$ cat src/rtl/mips_multicycle_ctrl.sv
// mips_multicycle_ctrl
//   Main control FSM for the multicycle MIPS32 datapath. Sequences each
//   instruction through fetch / decode / execute / memory / writeback and
//   drives the datapath enables, mux selects and the 2-bit ALUOp
//   (00=add, 01=sub, 10=use funct). Stalls on the MemReady handshake.
//
// Configuration macro:
//   CTRL_ADDI_EN  - adds ADDIEXEC/ADDICOMP states for opcode 6'h08.
//                   When undefined, 6'h08 is decoded as an illegal opcode.
//
// Ports:
//   clk, rst_n      rising-edge clock, asynchronous active-low reset
//   Opcode[5:0]     IR[31:26], valid from DECODE onward
//   MemReady        memory done; qualifies FETCH, MEMRD and MEMWR
//   PCWrite, PCWriteCond, IorD, MemRead, MemWrite, IRWrite,
//   MemtoReg, RegDst, RegWrite, ALUSrcA      1-bit datapath controls
//   ALUSrcB[1:0], ALUOp[1:0], PCSource[1:0]  datapath mux selects
//   IllegalOp       one-cycle pulse in DECODE on an unsupported opcode
//   State[3:0]      current state encoding
//
// state      | meaning
// -----------+---------------------------------------------------
// FETCH (0)  | read instruction at PC, PC+4; wait for MemReady
// DECODE(1)  | register read, branch target into ALUOut
// MEMADDR(2) | effective address for LW/SW
// MEMRD (3)  | data read at ALUOut; wait for MemReady
// MEMWB (4)  | MDR -> rt
// MEMWR (5)  | data write at ALUOut; wait for MemReady
// EXECUTE(6) | R-type ALU operation
// RCOMPLETE(7)| ALUOut -> rd
// BRANCH(8)  | compare A/B, conditional PC load
// JUMP  (9)  | PC <- jump target
// ADDIEXEC(10)| A + imm          (CTRL_ADDI_EN only)
// ADDICOMP(11)| ALUOut -> rt     (CTRL_ADDI_EN only)

module mips_multicycle_ctrl #(
    parameter logic [5:0] OPC_RTYPE = 6'h00,
    parameter logic [5:0] OPC_LW    = 6'h23,
    parameter logic [5:0] OPC_SW    = 6'h2B,
    parameter logic [5:0] OPC_BEQ   = 6'h04,
    parameter logic [5:0] OPC_J     = 6'h02,
    parameter logic [5:0] OPC_ADDI  = 6'h08
) (
    input  logic       clk,
    input  logic       rst_n,
    input  logic [5:0] Opcode,
    input  logic       MemReady,
    output logic       PCWrite,
    output logic       PCWriteCond,
    output logic       IorD,
    output logic       MemRead,
    output logic       MemWrite,
    output logic       IRWrite,
    output logic       MemtoReg,
    output logic       RegDst,
    output logic       RegWrite,
    output logic       ALUSrcA,
    output logic [1:0] ALUSrcB,
    output logic [1:0] ALUOp,
    output logic [1:0] PCSource,
    output logic       IllegalOp,
    output logic [3:0] State
);

    // Encodings 10/11 are reserved for the ADDI states; without the macro
    // they are never entered and fall into the unused-encoding default.
    typedef enum logic [3:0] {
        S_FETCH     = 4'd0,
        S_DECODE    = 4'd1,
        S_MEMADDR   = 4'd2,
        S_MEMRD     = 4'd3,
        S_MEMWB     = 4'd4,
        S_MEMWR     = 4'd5,
        S_EXECUTE   = 4'd6,
        S_RCOMPLETE = 4'd7,
        S_BRANCH    = 4'd8,
        S_JUMP      = 4'd9,
        S_ADDIEXEC  = 4'd10,
        S_ADDICOMP  = 4'd11
    } state_t;

    state_t state_q;
    state_t state_d;

    always_ff @(posedge clk or negedge rst_n) begin
        if (!rst_n) begin
            state_q <= S_FETCH;
        end else begin
            state_q <= state_d;
        end
    end

    assign State = state_q;

    always_comb begin
        state_d     = S_FETCH;
        PCWrite     = 1'b0;
        PCWriteCond = 1'b0;
        IorD        = 1'b0;
        MemRead     = 1'b0;
        MemWrite    = 1'b0;
        IRWrite     = 1'b0;
        MemtoReg    = 1'b0;
        RegDst      = 1'b0;
        RegWrite    = 1'b0;
        ALUSrcA     = 1'b0;
        ALUSrcB     = 2'b00;
        ALUOp       = 2'b00;
        PCSource    = 2'b00;
        IllegalOp   = 1'b0;

        case (state_q)
            S_FETCH: begin
                MemRead = 1'b1;
                ALUSrcB = 2'b01;
                // IR and PC only load on the cycle the memory delivers.
                IRWrite = MemReady;
                PCWrite = MemReady;
                state_d = MemReady ? S_DECODE : S_FETCH;
            end
            S_DECODE: begin
                ALUSrcB = 2'b11;
                case (Opcode)
                    OPC_LW,
                    OPC_SW:    state_d = S_MEMADDR;
                    OPC_RTYPE: state_d = S_EXECUTE;
                    OPC_BEQ:   state_d = S_BRANCH;
                    OPC_J:     state_d = S_JUMP;
`ifdef CTRL_ADDI_EN
                    OPC_ADDI:  state_d = S_ADDIEXEC;
`else
                    OPC_ADDI: begin
                        IllegalOp = 1'b1;
                        state_d   = S_FETCH;
                    end
`endif
                    default: begin
                        IllegalOp = 1'b1;
                        state_d   = S_FETCH;
                    end
                endcase
            end
            S_MEMADDR: begin
                ALUSrcA = 1'b1;
                ALUSrcB = 2'b10;
                // Opcode is held by the IR; anything else here is a corrupted
                // instruction, so just restart.
                if (Opcode == OPC_LW) begin
                    state_d = S_MEMRD;
                end else if (Opcode == OPC_SW) begin
                    state_d = S_MEMWR;
                end else begin
                    state_d = S_FETCH;
                end
            end
            S_MEMRD: begin
                MemRead = 1'b1;
                IorD    = 1'b1;
                state_d = MemReady ? S_MEMWB : S_MEMRD;
            end
            S_MEMWB: begin
                RegWrite = 1'b1;
                MemtoReg = 1'b1;
                state_d  = S_FETCH;
            end
            S_MEMWR: begin
                MemWrite = 1'b1;
                IorD     = 1'b1;
                state_d  = MemReady ? S_FETCH : S_MEMWR;
            end
            S_EXECUTE: begin
                ALUSrcA = 1'b1;
                ALUOp   = 2'b10;
                state_d = S_RCOMPLETE;
            end
            S_RCOMPLETE: begin
                RegWrite = 1'b1;
                RegDst   = 1'b1;
                state_d  = S_FETCH;
            end
            S_BRANCH: begin
                ALUSrcA     = 1'b1;
                ALUOp       = 2'b01;
                PCWriteCond = 1'b1;
                PCSource    = 2'b01;
                state_d     = S_FETCH;
            end
            S_JUMP: begin
                PCWrite  = 1'b1;
                PCSource = 2'b10;
                state_d  = S_FETCH;
            end
`ifdef CTRL_ADDI_EN
            S_ADDIEXEC: begin
                ALUSrcA = 1'b1;
                ALUSrcB = 2'b10;
                state_d = S_ADDICOMP;
            end
            S_ADDICOMP: begin
                RegWrite = 1'b1;
                state_d  = S_FETCH;
            end
`endif
            default: state_d = S_FETCH;
        endcase

        // No request or write may escape while reset is held.
        if (!rst_n) begin
            PCWrite     = 1'b0;
            PCWriteCond = 1'b0;
            IorD        = 1'b0;
            MemRead     = 1'b0;
            MemWrite    = 1'b0;
            IRWrite     = 1'b0;
            MemtoReg    = 1'b0;
            RegDst      = 1'b0;
            RegWrite    = 1'b0;
            ALUSrcA     = 1'b0;
            ALUSrcB     = 2'b00;
            ALUOp       = 2'b00;
            PCSource    = 2'b00;
            IllegalOp   = 1'b0;
        end
    end

endmodule

$ cat config.mk
export PLATFORM = asap7
export DESIGN_NAME = mips_multicycle_ctrl
export DESIGN_NICKNAME = d
export VERILOG_FILES = /design/src/rtl/mips_multicycle_ctrl.sv
export SDC_FILE = /design/constraint.sdc
export NUM_CORES = 1
export LEC_CHECK = 0
export ABC_AREA = 1
export BUFFER_PORTS_ARGS = -buffer_cell BUFx2_ASAP7_75t_R
export CORE_MARGIN = 1
export CORE_UTILIZATION = 30
export CORNER = TC
export DETAILED_ROUTE_END_ITERATION = 16
export SYNTH_ARGS = -nofsm -noshare
export SYNTH_HDL_FRONTEND = slang
export SYNTH_SLANG_ARGS = --single-unit
$ cat constraint.sdc
# times in ps, capacitances in fF
create_clock -name clk -period 295 [get_ports clk]
set_input_delay 44.25 -clock clk [delete_from_list [all_inputs] [get_ports clk]]
set_output_delay 44.25 -clock clk [all_outputs]
set_load 10 [all_outputs]
==> results.sh, run 1 <==
export IMPL_status="finished clean"
export IMPL_synth_seq_cells=4
export IMPL_core_area_um2=35.6
export IMPL_mappedNetlistArea_um2=11.0
export IMPL_tns_ps=0
export IMPL_cts_root_buf="BUFx2"
export IMPL_synth_simple_area_share_pct=59.4
export IMPL_critPathBufInv=2
export IMPL_numCtsBuffers=3
export IMPL_n_antenna_cell=0
export IMPL_seq_area_frac_synth_pct=13.8
export IMPL_wl_m2_um=79
export IMPL_slew_headroom_pct=81.5
export IMPL_synth_compound_area_share_pct=12.0
export IMPL_synth_async_reset_ratio_pct=100
export IMPL_finalSetupViolCount=0
export IMPL_layout_nets=143
export IMPL_yosys_area_top_type="DFFASRHQNx1"
export IMPL_fin_ws_ps=2.69
export IMPL_yosys_area_share_adder_pct=0
export IMPL_crit_path_start_kind="flop"
export IMPL_start_util_pct=30.8
export IMPL_cts_hold_buf=0
export IMPL_m4RoutedLength_um=20
export IMPL_rows=22
export IMPL_synth_comb_area_leader="simple AND/OR/NAND/NOR gates"
export IMPL_path_cells="NAND2x2 -> INVx3 -> NAND2x2 -> NOR2x2 -> NAND3x2 -> NOR2x2 -> BUFx6f"
export IMPL_worstPathArrival_ps=248
export IMPL_tritoncts="built"
export IMPL_cp_required_ps=251
export IMPL_hpwl_um=200
export IMPL_die_y_um=8.05
export IMPL_io_pins=30
export IMPL_grt_usage_pct=4.54
export IMPL_yosysMostFrequentCell="NAND2x1"
export IMPL_rsz0062_at_grt="yes"
export IMPL_end_kind="output pin"
export IMPL_synth_cell_type_count=29
export IMPL_hold_class="in -> async"
export IMPL_ys_flop_type="DFFASRHQNx1"
export IMPL_skew_ps=1.60
export IMPL_period_needed_ps=292
export IMPL_drv_slew=0
export IMPL_synth_common_cells="16 x NAND2x1, 13 x NOR2x1, 10 x INVx1"
export IMPL_place_congestion=0.472
export IMPL_syn_avg_cell_area_um2=0.116
export IMPL_hold_viol_final=0
export IMPL_critPathMaxFanout=4
export IMPL_dr_total_vias=842
export IMPL_drc=0
export IMPL_clock_path_buffers=2
export IMPL_critPathMaxStageDelay_ps=78
export IMPL_cap_violations=0
export IMPL_wl_um=226
export IMPL_fmax_ghz=3.42
export IMPL_crit_family="simple AND/OR/NAND/NOR gates"
export IMPL_grt_pass1_vias=901
export IMPL_synthToLayoutAreaGrowth_pct=37.3
export IMPL_synthXorXnorAreaFrac_pct=0
export IMPL_synth_cells=95
export IMPL_crit_type="reg -> out"
export IMPL_insertion_delay_ps=34
export IMPL_routedWlPerCell_um=1.28
export IMPL_power_leakage_nw=14.0
export IMPL_synth_top_area_share_pct=13.8
export IMPL_finalCritPeriodShare_pct=99.1
export IMPL_peakVddDrop_v=0.000892
export IMPL_dr_pass1_iters=2
export IMPL_powerDensity_nw_per_um2=4610
export IMPL_clock_sinks=4
export IMPL_pre_cts_slack_ps=23.1
export IMPL_grt_max_degree=15
export IMPL_m3_length_um=117
export IMPL_ant_nets=0
export IMPL_die_width_um=8.05
export IMPL_ctsHtreeMaxLevel=1
export IMPL_dr_max_layer_used="M5"
export IMPL_dieArea_um2=64.8
export IMPL_cts_clk_slew_worst_paths_ps=10
export IMPL_yosysWarnings=1
export IMPL_via_per_inst=4.78
export IMPL_worstMarginPinSlew_ps=59.1
export IMPL_largest_reg_flops=4
export IMPL_drive_gt1_share_pct=51.5
export IMPL_grt_pass1_wl_um=372
export IMPL_drt_iter0_markers=4
export IMPL_slowest_stage="DFFASRHQNx1"
export IMPL_io_buffers=29
export IMPL_grt_overflow=0
export IMPL_synth_area_leaders="DFFASRHQNx1 14%, NAND2x1 13%, NOR2x1 10%, NOR2x2 9.3%, NAND3x1 5.8%"
## worst paths after layout
kind | slack, ps | cells past startpoint | endpoint | startpoint
max in group asynchronous | 257 | 2 | State[0] | rst_n
min in group clk | 49 | 4 | State[1] | MemReady
max reg2reg | 64 | 9 | State[2] | State[1]
min reg2reg | 107 | 4 | State[0] | State[2]
min | 25 | 2 | State[3] | rst_n
max | 3 | 7 | IllegalOp | State[3]
## routing by layer
layer	vias to the layer above	track usage, %
M6	0	0
M3	36	9.91
M5	0	1.59
M7	-	0
M4	15	2.39
M1	361	-
M2	430	8.17
## repair_timing
item	4_1_cts	5_1_grt
pin swaps	2	2
endpoints found under the setup margin	5	7
setup buffers	2	1
gates resized for setup	5	9
## layout by cell type, fill, tap and decap left out
cell and count:
AND2x4 1, AND3x1 4, AND3x2 1, AND3x4 1, AND4x2 1, AO21x1 1
AO21x2 3, AOI21x1 5, BUFx2 25, BUFx3 11, BUFx4f 1, BUFx6f 2
DFFASRHQNx1 4, INVx1 10, INVx2 2, INVx3 2, INVx6 1, INVx8 1
NAND2x1 14, NAND2x2 5, NAND3x1 4, NAND3x2 1, NOR2x1 13, NOR2x2 7
NOR3x1 3, OA21x2 1, OAI21x1 2, OR2x2 1, OR3x2 1, TIEHIx1 4
## logic make-up after synthesis
group                  after synthesis
AOI/OAI and AO/OA                   12
buffers and inverters               21
DFF                                  4
other                                1
and+or+nand+nor                     57
## power by group
group	total (W)	internal, W	switching [W]
sequential	0.0000108	0.0000105	0.000000266
clock	0.0000164	0.0000102	0.00000619
combinational	0.0000423	0.0000136	0.0000286
total	0.0000694	0.0000343	0.0000351
## through the flow
step                       power, W  hold WS (ps)  utilization, %  cells  cell area [um^2]
after floorplan           0.0000420          23.1               -     98              11.1
after global placement    0.0000496          61.3            40.0    170              14.2
after detailed placement  0.0000499          61.2            40.0    170              14.2
after CTS                 0.0000678          25.1            41.4    175              14.7
after global routing      0.0000720          24.6            42.3    176              15.1
final                     0.0000694          25.4            42.3    176              15.1
## layout make-up
type                    instances  area (um^2)
flip-flops and latches          4         1.52
multi-input cells              69         7.95
tie cells                       4        0.175
inverters                      16        0.962
well taps                      44         1.28
fillers                       207         20.5
repair buffers                 36         2.97
clock buffers                   3        0.219
Power figures use the tool's default switching activity.
==> run 2: changes to the inputs <==
--- a/config.mk
+++ b/config.mk
@@ -6,7 +6,7 @@
 export NUM_CORES = 1
 export LEC_CHECK = 0
 export ABC_AREA = 1
-export BUFFER_PORTS_ARGS = -buffer_cell BUFx2_ASAP7_75t_R
+export BUFFER_PORTS_ARGS = -buffer_cell BUFx3_ASAP7_75t_R
 export CORE_MARGIN = 1
 export CORE_UTILIZATION = 30
 export CORNER = TC
==> run 2 against run 1 <==
Against the previous run:
- first-iteration DRC count grew to 3.3 times the previous value
- final area grew 3.9%
- highest routed layer unchanged
- hold slack lost 2.9 ps
- sequential power is essentially flat
- die area is the same
- clock power is essentially flat
- via count grew 3.6%
- total power grew 1.6%
- worst setup slack gained 3.7 ps
- core utilization grew 1.6 points
- largest cell class unchanged
==> results.sh, run 2 (same netlist as run 1, synthesis figures left out) <==
export IMPL_status="finished clean"
export IMPL_slew_headroom_pct=82.4
export IMPL_rsz0062_at_grt="yes"
export IMPL_peakVddDrop_v=0.000941
export IMPL_dr_pass1_iters=2
export IMPL_layout_nets=144
export IMPL_p_int_w=0.0000355
export IMPL_worstPathArrival_ps=244
export IMPL_grt_pass1_vias=887
export IMPL_critPathBufInv=2
export IMPL_grt_pass1_wl_um=383
export IMPL_p_sw_w=0.0000351
export IMPL_fin_ws_ps=6.35
export IMPL_finalSetupViolCount=0
export IMPL_powerDensity_nw_per_um2=4510
export IMPL_period_needed_ps=289
export IMPL_dpl_cell_area_um2=14.7
export IMPL_die_width_um=8.05
export IMPL_crit_family="simple AND/OR/NAND/NOR gates"
export IMPL_drc=0
export IMPL_tns_ps=0
export IMPL_critPathMaxFanout=4
export IMPL_path_cells="NAND2x2 -> INVx3 -> NAND2x2 -> NOR2x2 -> NAND3x2 -> NOR2x2 -> BUFx6f"
export IMPL_crit_path_start_kind="flop"
export IMPL_finalCritPeriodShare_pct=97.8
export IMPL_seq_area_um2=1.52
export IMPL_cts_hold_buf=0
export IMPL_pre_cts_slack_ps=29.5
export IMPL_cts_clk_slew_worst_paths_ps=10
export IMPL_power_frac_comb_pct=61.1
export IMPL_n_antenna_cell=0
export IMPL_critPathMaxStageDelay_ps=74
export IMPL_slowest_stage="DFFASRHQNx1"
export IMPL_drive_gt1_share_pct=50.4
export IMPL_fillCellCount=207
export IMPL_dieArea_um2=64.8
export IMPL_synthToLayoutAreaGrowth_pct=42.6
export IMPL_cp_required_ps=251
export IMPL_crit_type="reg -> out"
export IMPL_p_clk_share_pct=23.6
export IMPL_power_frac_seq_pct=15.3
export IMPL_io_pins=30
export IMPL_cap_violations=0
export IMPL_clock_path_buffers=2
export IMPL_routedWlPerCell_um=1.30
export IMPL_cts_root_buf="BUFx2"
export IMPL_fmax_ghz=3.46
export IMPL_multi_input_area_um2=7.83
export IMPL_finish_utilization_pct=44.0
export IMPL_clock_sinks=4
export IMPL_hold_class="in -> async"
export IMPL_final_common_cell="BUFx3"
export IMPL_drv_slew=0
export IMPL_ctsHtreeMaxLevel=1
export IMPL_ant_nets=0
export IMPL_insertion_delay_ps=35
export IMPL_largest_reg_flops=4
export IMPL_core_area_um2=35.6
export IMPL_skew_ps=1.29
export IMPL_via_per_inst=4.93
export IMPL_io_buffers=29
export IMPL_rows=22
export IMPL_tritoncts="built"
export IMPL_end_kind="output pin"
export IMPL_grt_usage_pct=4.70
export IMPL_stdcell_area_um2=15.7
export IMPL_worstMarginPinSlew_ps=56.3
export IMPL_start_util_pct=30.8
export IMPL_final_cell_mix="29 x BUFx3, 16 x NAND2x1, 13 x NOR2x1"
export IMPL_wl_um=230
export IMPL_place_congestion=0.464
export IMPL_hpwl_um=204
export IMPL_dr_total_vias=872
export IMPL_die_y_um=8.05
export IMPL_switching_share_pct=49.7
export IMPL_p_total_w=0.0000706
export IMPL_power_leakage_nw=16.2
export IMPL_hold_viol_final=0
export IMPL_grt_max_degree=15
export IMPL_grt_overflow=0
export IMPL_numCtsBuffers=3
export IMPL_drt_iter0_markers=13
==> run 2: cell count changes in the layout (fill, tap and decap cells not counted), sizes merged <==
cell,before,now
BUF,39,40
==> run 2: through the flow <==
step                      std cells  hold slack, ps
after floorplan                  98            23.1
after global placement          170            59.3
after detailed placement        170            59.2
after CTS                       175            22.6
after global routing            177            23.7
final                           177            22.4
==> run 2: worst paths after layout <==
path	cells after the start	slack [ps]	end	from
setup / recovery	7	6	IllegalOp	State[3]
max in group asynchronous	2	260	State[3]	rst_n
setup reg to reg	8	90	State[2]	State[1]
hold reg to reg	4	105	State[3]	State[2]
hold / removal	2	22	State[0]	rst_n
min in group clk	4	44	State[1]	MemReady
==> run 2: final cells by class <==
class,count,area share (%)
clock buffers,3,1.40
inverters,16,6.15
multi-input cells,69,50.0
flip-flops and latches,4,9.68
well taps,44,8.19
tie cells,4,1.12
repair buffers,37,23.5
==> run 2: power by group through the flow <==
stage	combinational [W]	clock [W]	sequential, W
floorplan	0.0000308	0	0.0000111
global placement	0.0000405	0	0.0000110
detailed placement	0.0000407	0	0.0000110
CTS	0.0000411	0.0000168	0.0000108
global route	0.0000446	0.0000177	0.0000108
finish	0.0000431	0.0000167	0.0000108
==> run 2: timing repair <==
item / in CTS / in global routing
cloned: 0 / 0
pin swaps: 2 / 2
setup buffers: 2 / 2
endpoints found under the hold margin: 0 / 0
resized for setup: 2 / 9
setup endpoints to repair: 3 / 5
==> run 2: layer usage <==
metal	wire length [um]	global-route usage, %
M2	74	8.40
M3	123	10.5
M4	23	2.52
M5	8	1.32
M6	0	0
M7	0	0
==> run 3: changes to the inputs <==
--- a/config.mk
+++ b/config.mk
@@ -7,6 +7,7 @@
 export LEC_CHECK = 0
 export ABC_AREA = 1
 export BUFFER_PORTS_ARGS = -buffer_cell BUFx3_ASAP7_75t_R
+export CORE_ASPECT_RATIO = 1.25
 export CORE_MARGIN = 1
 export CORE_UTILIZATION = 30
 export CORNER = TC
==> run 3 against run 2 <==
Against the previous run:
- routed wire length decreased by 3.0%
- register-to-register slack got worse by 7 ps
- global-route usage decreased by 0.27 points
- sequential power increased by 4%
- first-iteration DRC count decreased by 100%
- die area increased by 0.23%
- critical path type unchanged
- critical endpoint is now MemRead
- largest power group unchanged
==> results.sh, run 3 (same netlist as run 1, synthesis figures left out) <==
export IMPL_critPathMaxStageDelay_ps=68
export IMPL_rsz0062_at_grt="no"
export IMPL_worstPathArrival_ps=244
export IMPL_grt_pass1_vias=857
export IMPL_io_pins=30
export IMPL_n_antenna_cell=0
export IMPL_hpwl_um=209
export IMPL_powerDensity_nw_per_um2=4450
export IMPL_cap_violations=0
export IMPL_finalSetupViolCount=0
export IMPL_largest_reg_flops=4
export IMPL_dpl_cell_area_um2=15.0
export IMPL_worstMarginPinSlew_ps=54.3
export IMPL_critPathBufInv=3
export IMPL_rows=24
export IMPL_fmax_ghz=3.46
export IMPL_crit_path_start_kind="flop"
export IMPL_critPathMaxFanout=5
export IMPL_final_cell_mix="33 x BUFx3, 15 x NAND2x1, 13 x NOR2x1"
export IMPL_grt_overflow=0
export IMPL_dr_pass1_iters=1
export IMPL_tritoncts="built"
export IMPL_period_needed_ps=289
export IMPL_slowest_stage="DFFASRHQNx1"
export IMPL_end_kind="output pin"
export IMPL_grt_pass1_wl_um=373
export IMPL_cp_required_ps=251
export IMPL_finalCritPeriodShare_pct=97.8
export IMPL_grt_max_degree=15
export IMPL_dp_cells=176
export IMPL_power_leakage_nw=15.8
export IMPL_path_cells="BUFx6f -> NOR2x1 -> NAND2x1 -> INVx1 -> OA21x2 -> BUFx3"
export IMPL_finish_utilization_pct=45.4
export IMPL_final_cells=182
export IMPL_die_y_um=8.76
export IMPL_grt_usage_pct=4.43
export IMPL_drive_gt1_share_pct=51.5
export IMPL_numCtsBuffers=3
export IMPL_crit_type="reg -> out"
export IMPL_slew_headroom_pct=83.0
export IMPL_wl_um=223
export IMPL_final_common_cell="BUFx3"
export IMPL_drv_slew=0
export IMPL_skew_ps=2.11
export IMPL_cts_clk_slew_worst_paths_ps=11
export IMPL_die_width_um=7.41
export IMPL_insertion_delay_ps=35
export IMPL_ctsHtreeMaxLevel=1
export IMPL_drt_iter0_markers=0
export IMPL_dieArea_um2=64.9
export IMPL_start_util_pct=31.7
export IMPL_clock_sinks=4
export IMPL_core_area_um2=34.6
export IMPL_synthToLayoutAreaGrowth_pct=43.2
export IMPL_status="finished clean"
export IMPL_io_buffers=29
export IMPL_hold_class="in -> async"
export IMPL_dr_total_vias=862
export IMPL_routedWlPerCell_um=1.23
export IMPL_layout_nets=145
export IMPL_stdcell_area_um2=15.7
export IMPL_seq_area_um2=1.52
export IMPL_fillCellCount=199
export IMPL_ant_nets=0
export IMPL_hold_viol_final=0
export IMPL_peakVddDrop_v=0.00161
export IMPL_drc=0
export IMPL_via_per_inst=4.74
export IMPL_cts_root_buf="BUFx2"
export IMPL_clock_path_buffers=2
export IMPL_whs_ps=22.1
export IMPL_tns_ps=0
export IMPL_crit_family="buffers and inverters"
export IMPL_multi_input_area_um2=7.89
export IMPL_place_congestion=0.485
-- run 3: report_power, final --
group	switching [W]	internal [W]
Clock	0.00000648	0.0000102
Sequential	0.000000689	0.0000105
Combinational	0.0000278	0.0000142
Total	0.0000350	0.0000349
-- run 3: worst paths after layout --
| path | start | end | slack, ps | depth (start not counted) |
|---|---|---|---|---|
| worst max-delay path | State[0] | MemRead | 6 | 6 |
| worst min-delay path | rst_n | State[0] | 22 | 2 |
| worst max register to register | State[0] | State[2] | 83 | 8 |
| worst min register to register | State[2] | State[0] | 109 | 4 |
| max in group asynchronous | rst_n | State[3] | 259 | 2 |
| min in group clk | MemReady | State[1] | 43 | 4 |
-- run 3: what timing repair did --
action,in CTS,in global routing
gates cloned,0,0
pin swaps,1,1
gates resized for setup,0,5
endpoints found under the setup margin,6,5
setup buffers,2,1
hold buffers,0,0
-- run 3: cell type report --
class | instances | area share [%]
multi-input cells | 69 | 50.2
repair buffers | 38 | 22.6
flip-flops and latches | 4 | 9.65
well taps | 48 | 8.91
inverters | 16 | 6.12
clock buffers | 3 | 1.39
tie cells | 4 | 1.11
-- run 3: layer usage --
metal  up-vias  routed length (um)  track usage [%]
M7           -                   0                0
M6           0                   0                0
M5           0                   7             1.92
M4           8                  13            0.989
M3          38                 117             9.59
M2         451                  84             8.76
M1         365                   -                -
-- run 3: metrics by stage --
stage | worst slack (ps) | total power (W)
2_1_floorplan | 4.49 | 0.0000420
3_3_place_gp | 26.0 | 0.0000521
3_5_place_dp | 23.1 | 0.0000522
4_1_cts | 0.588 | 0.0000694
5_1_grt | 0.0893 | 0.0000721
6_report | 6.36 | 0.0000699
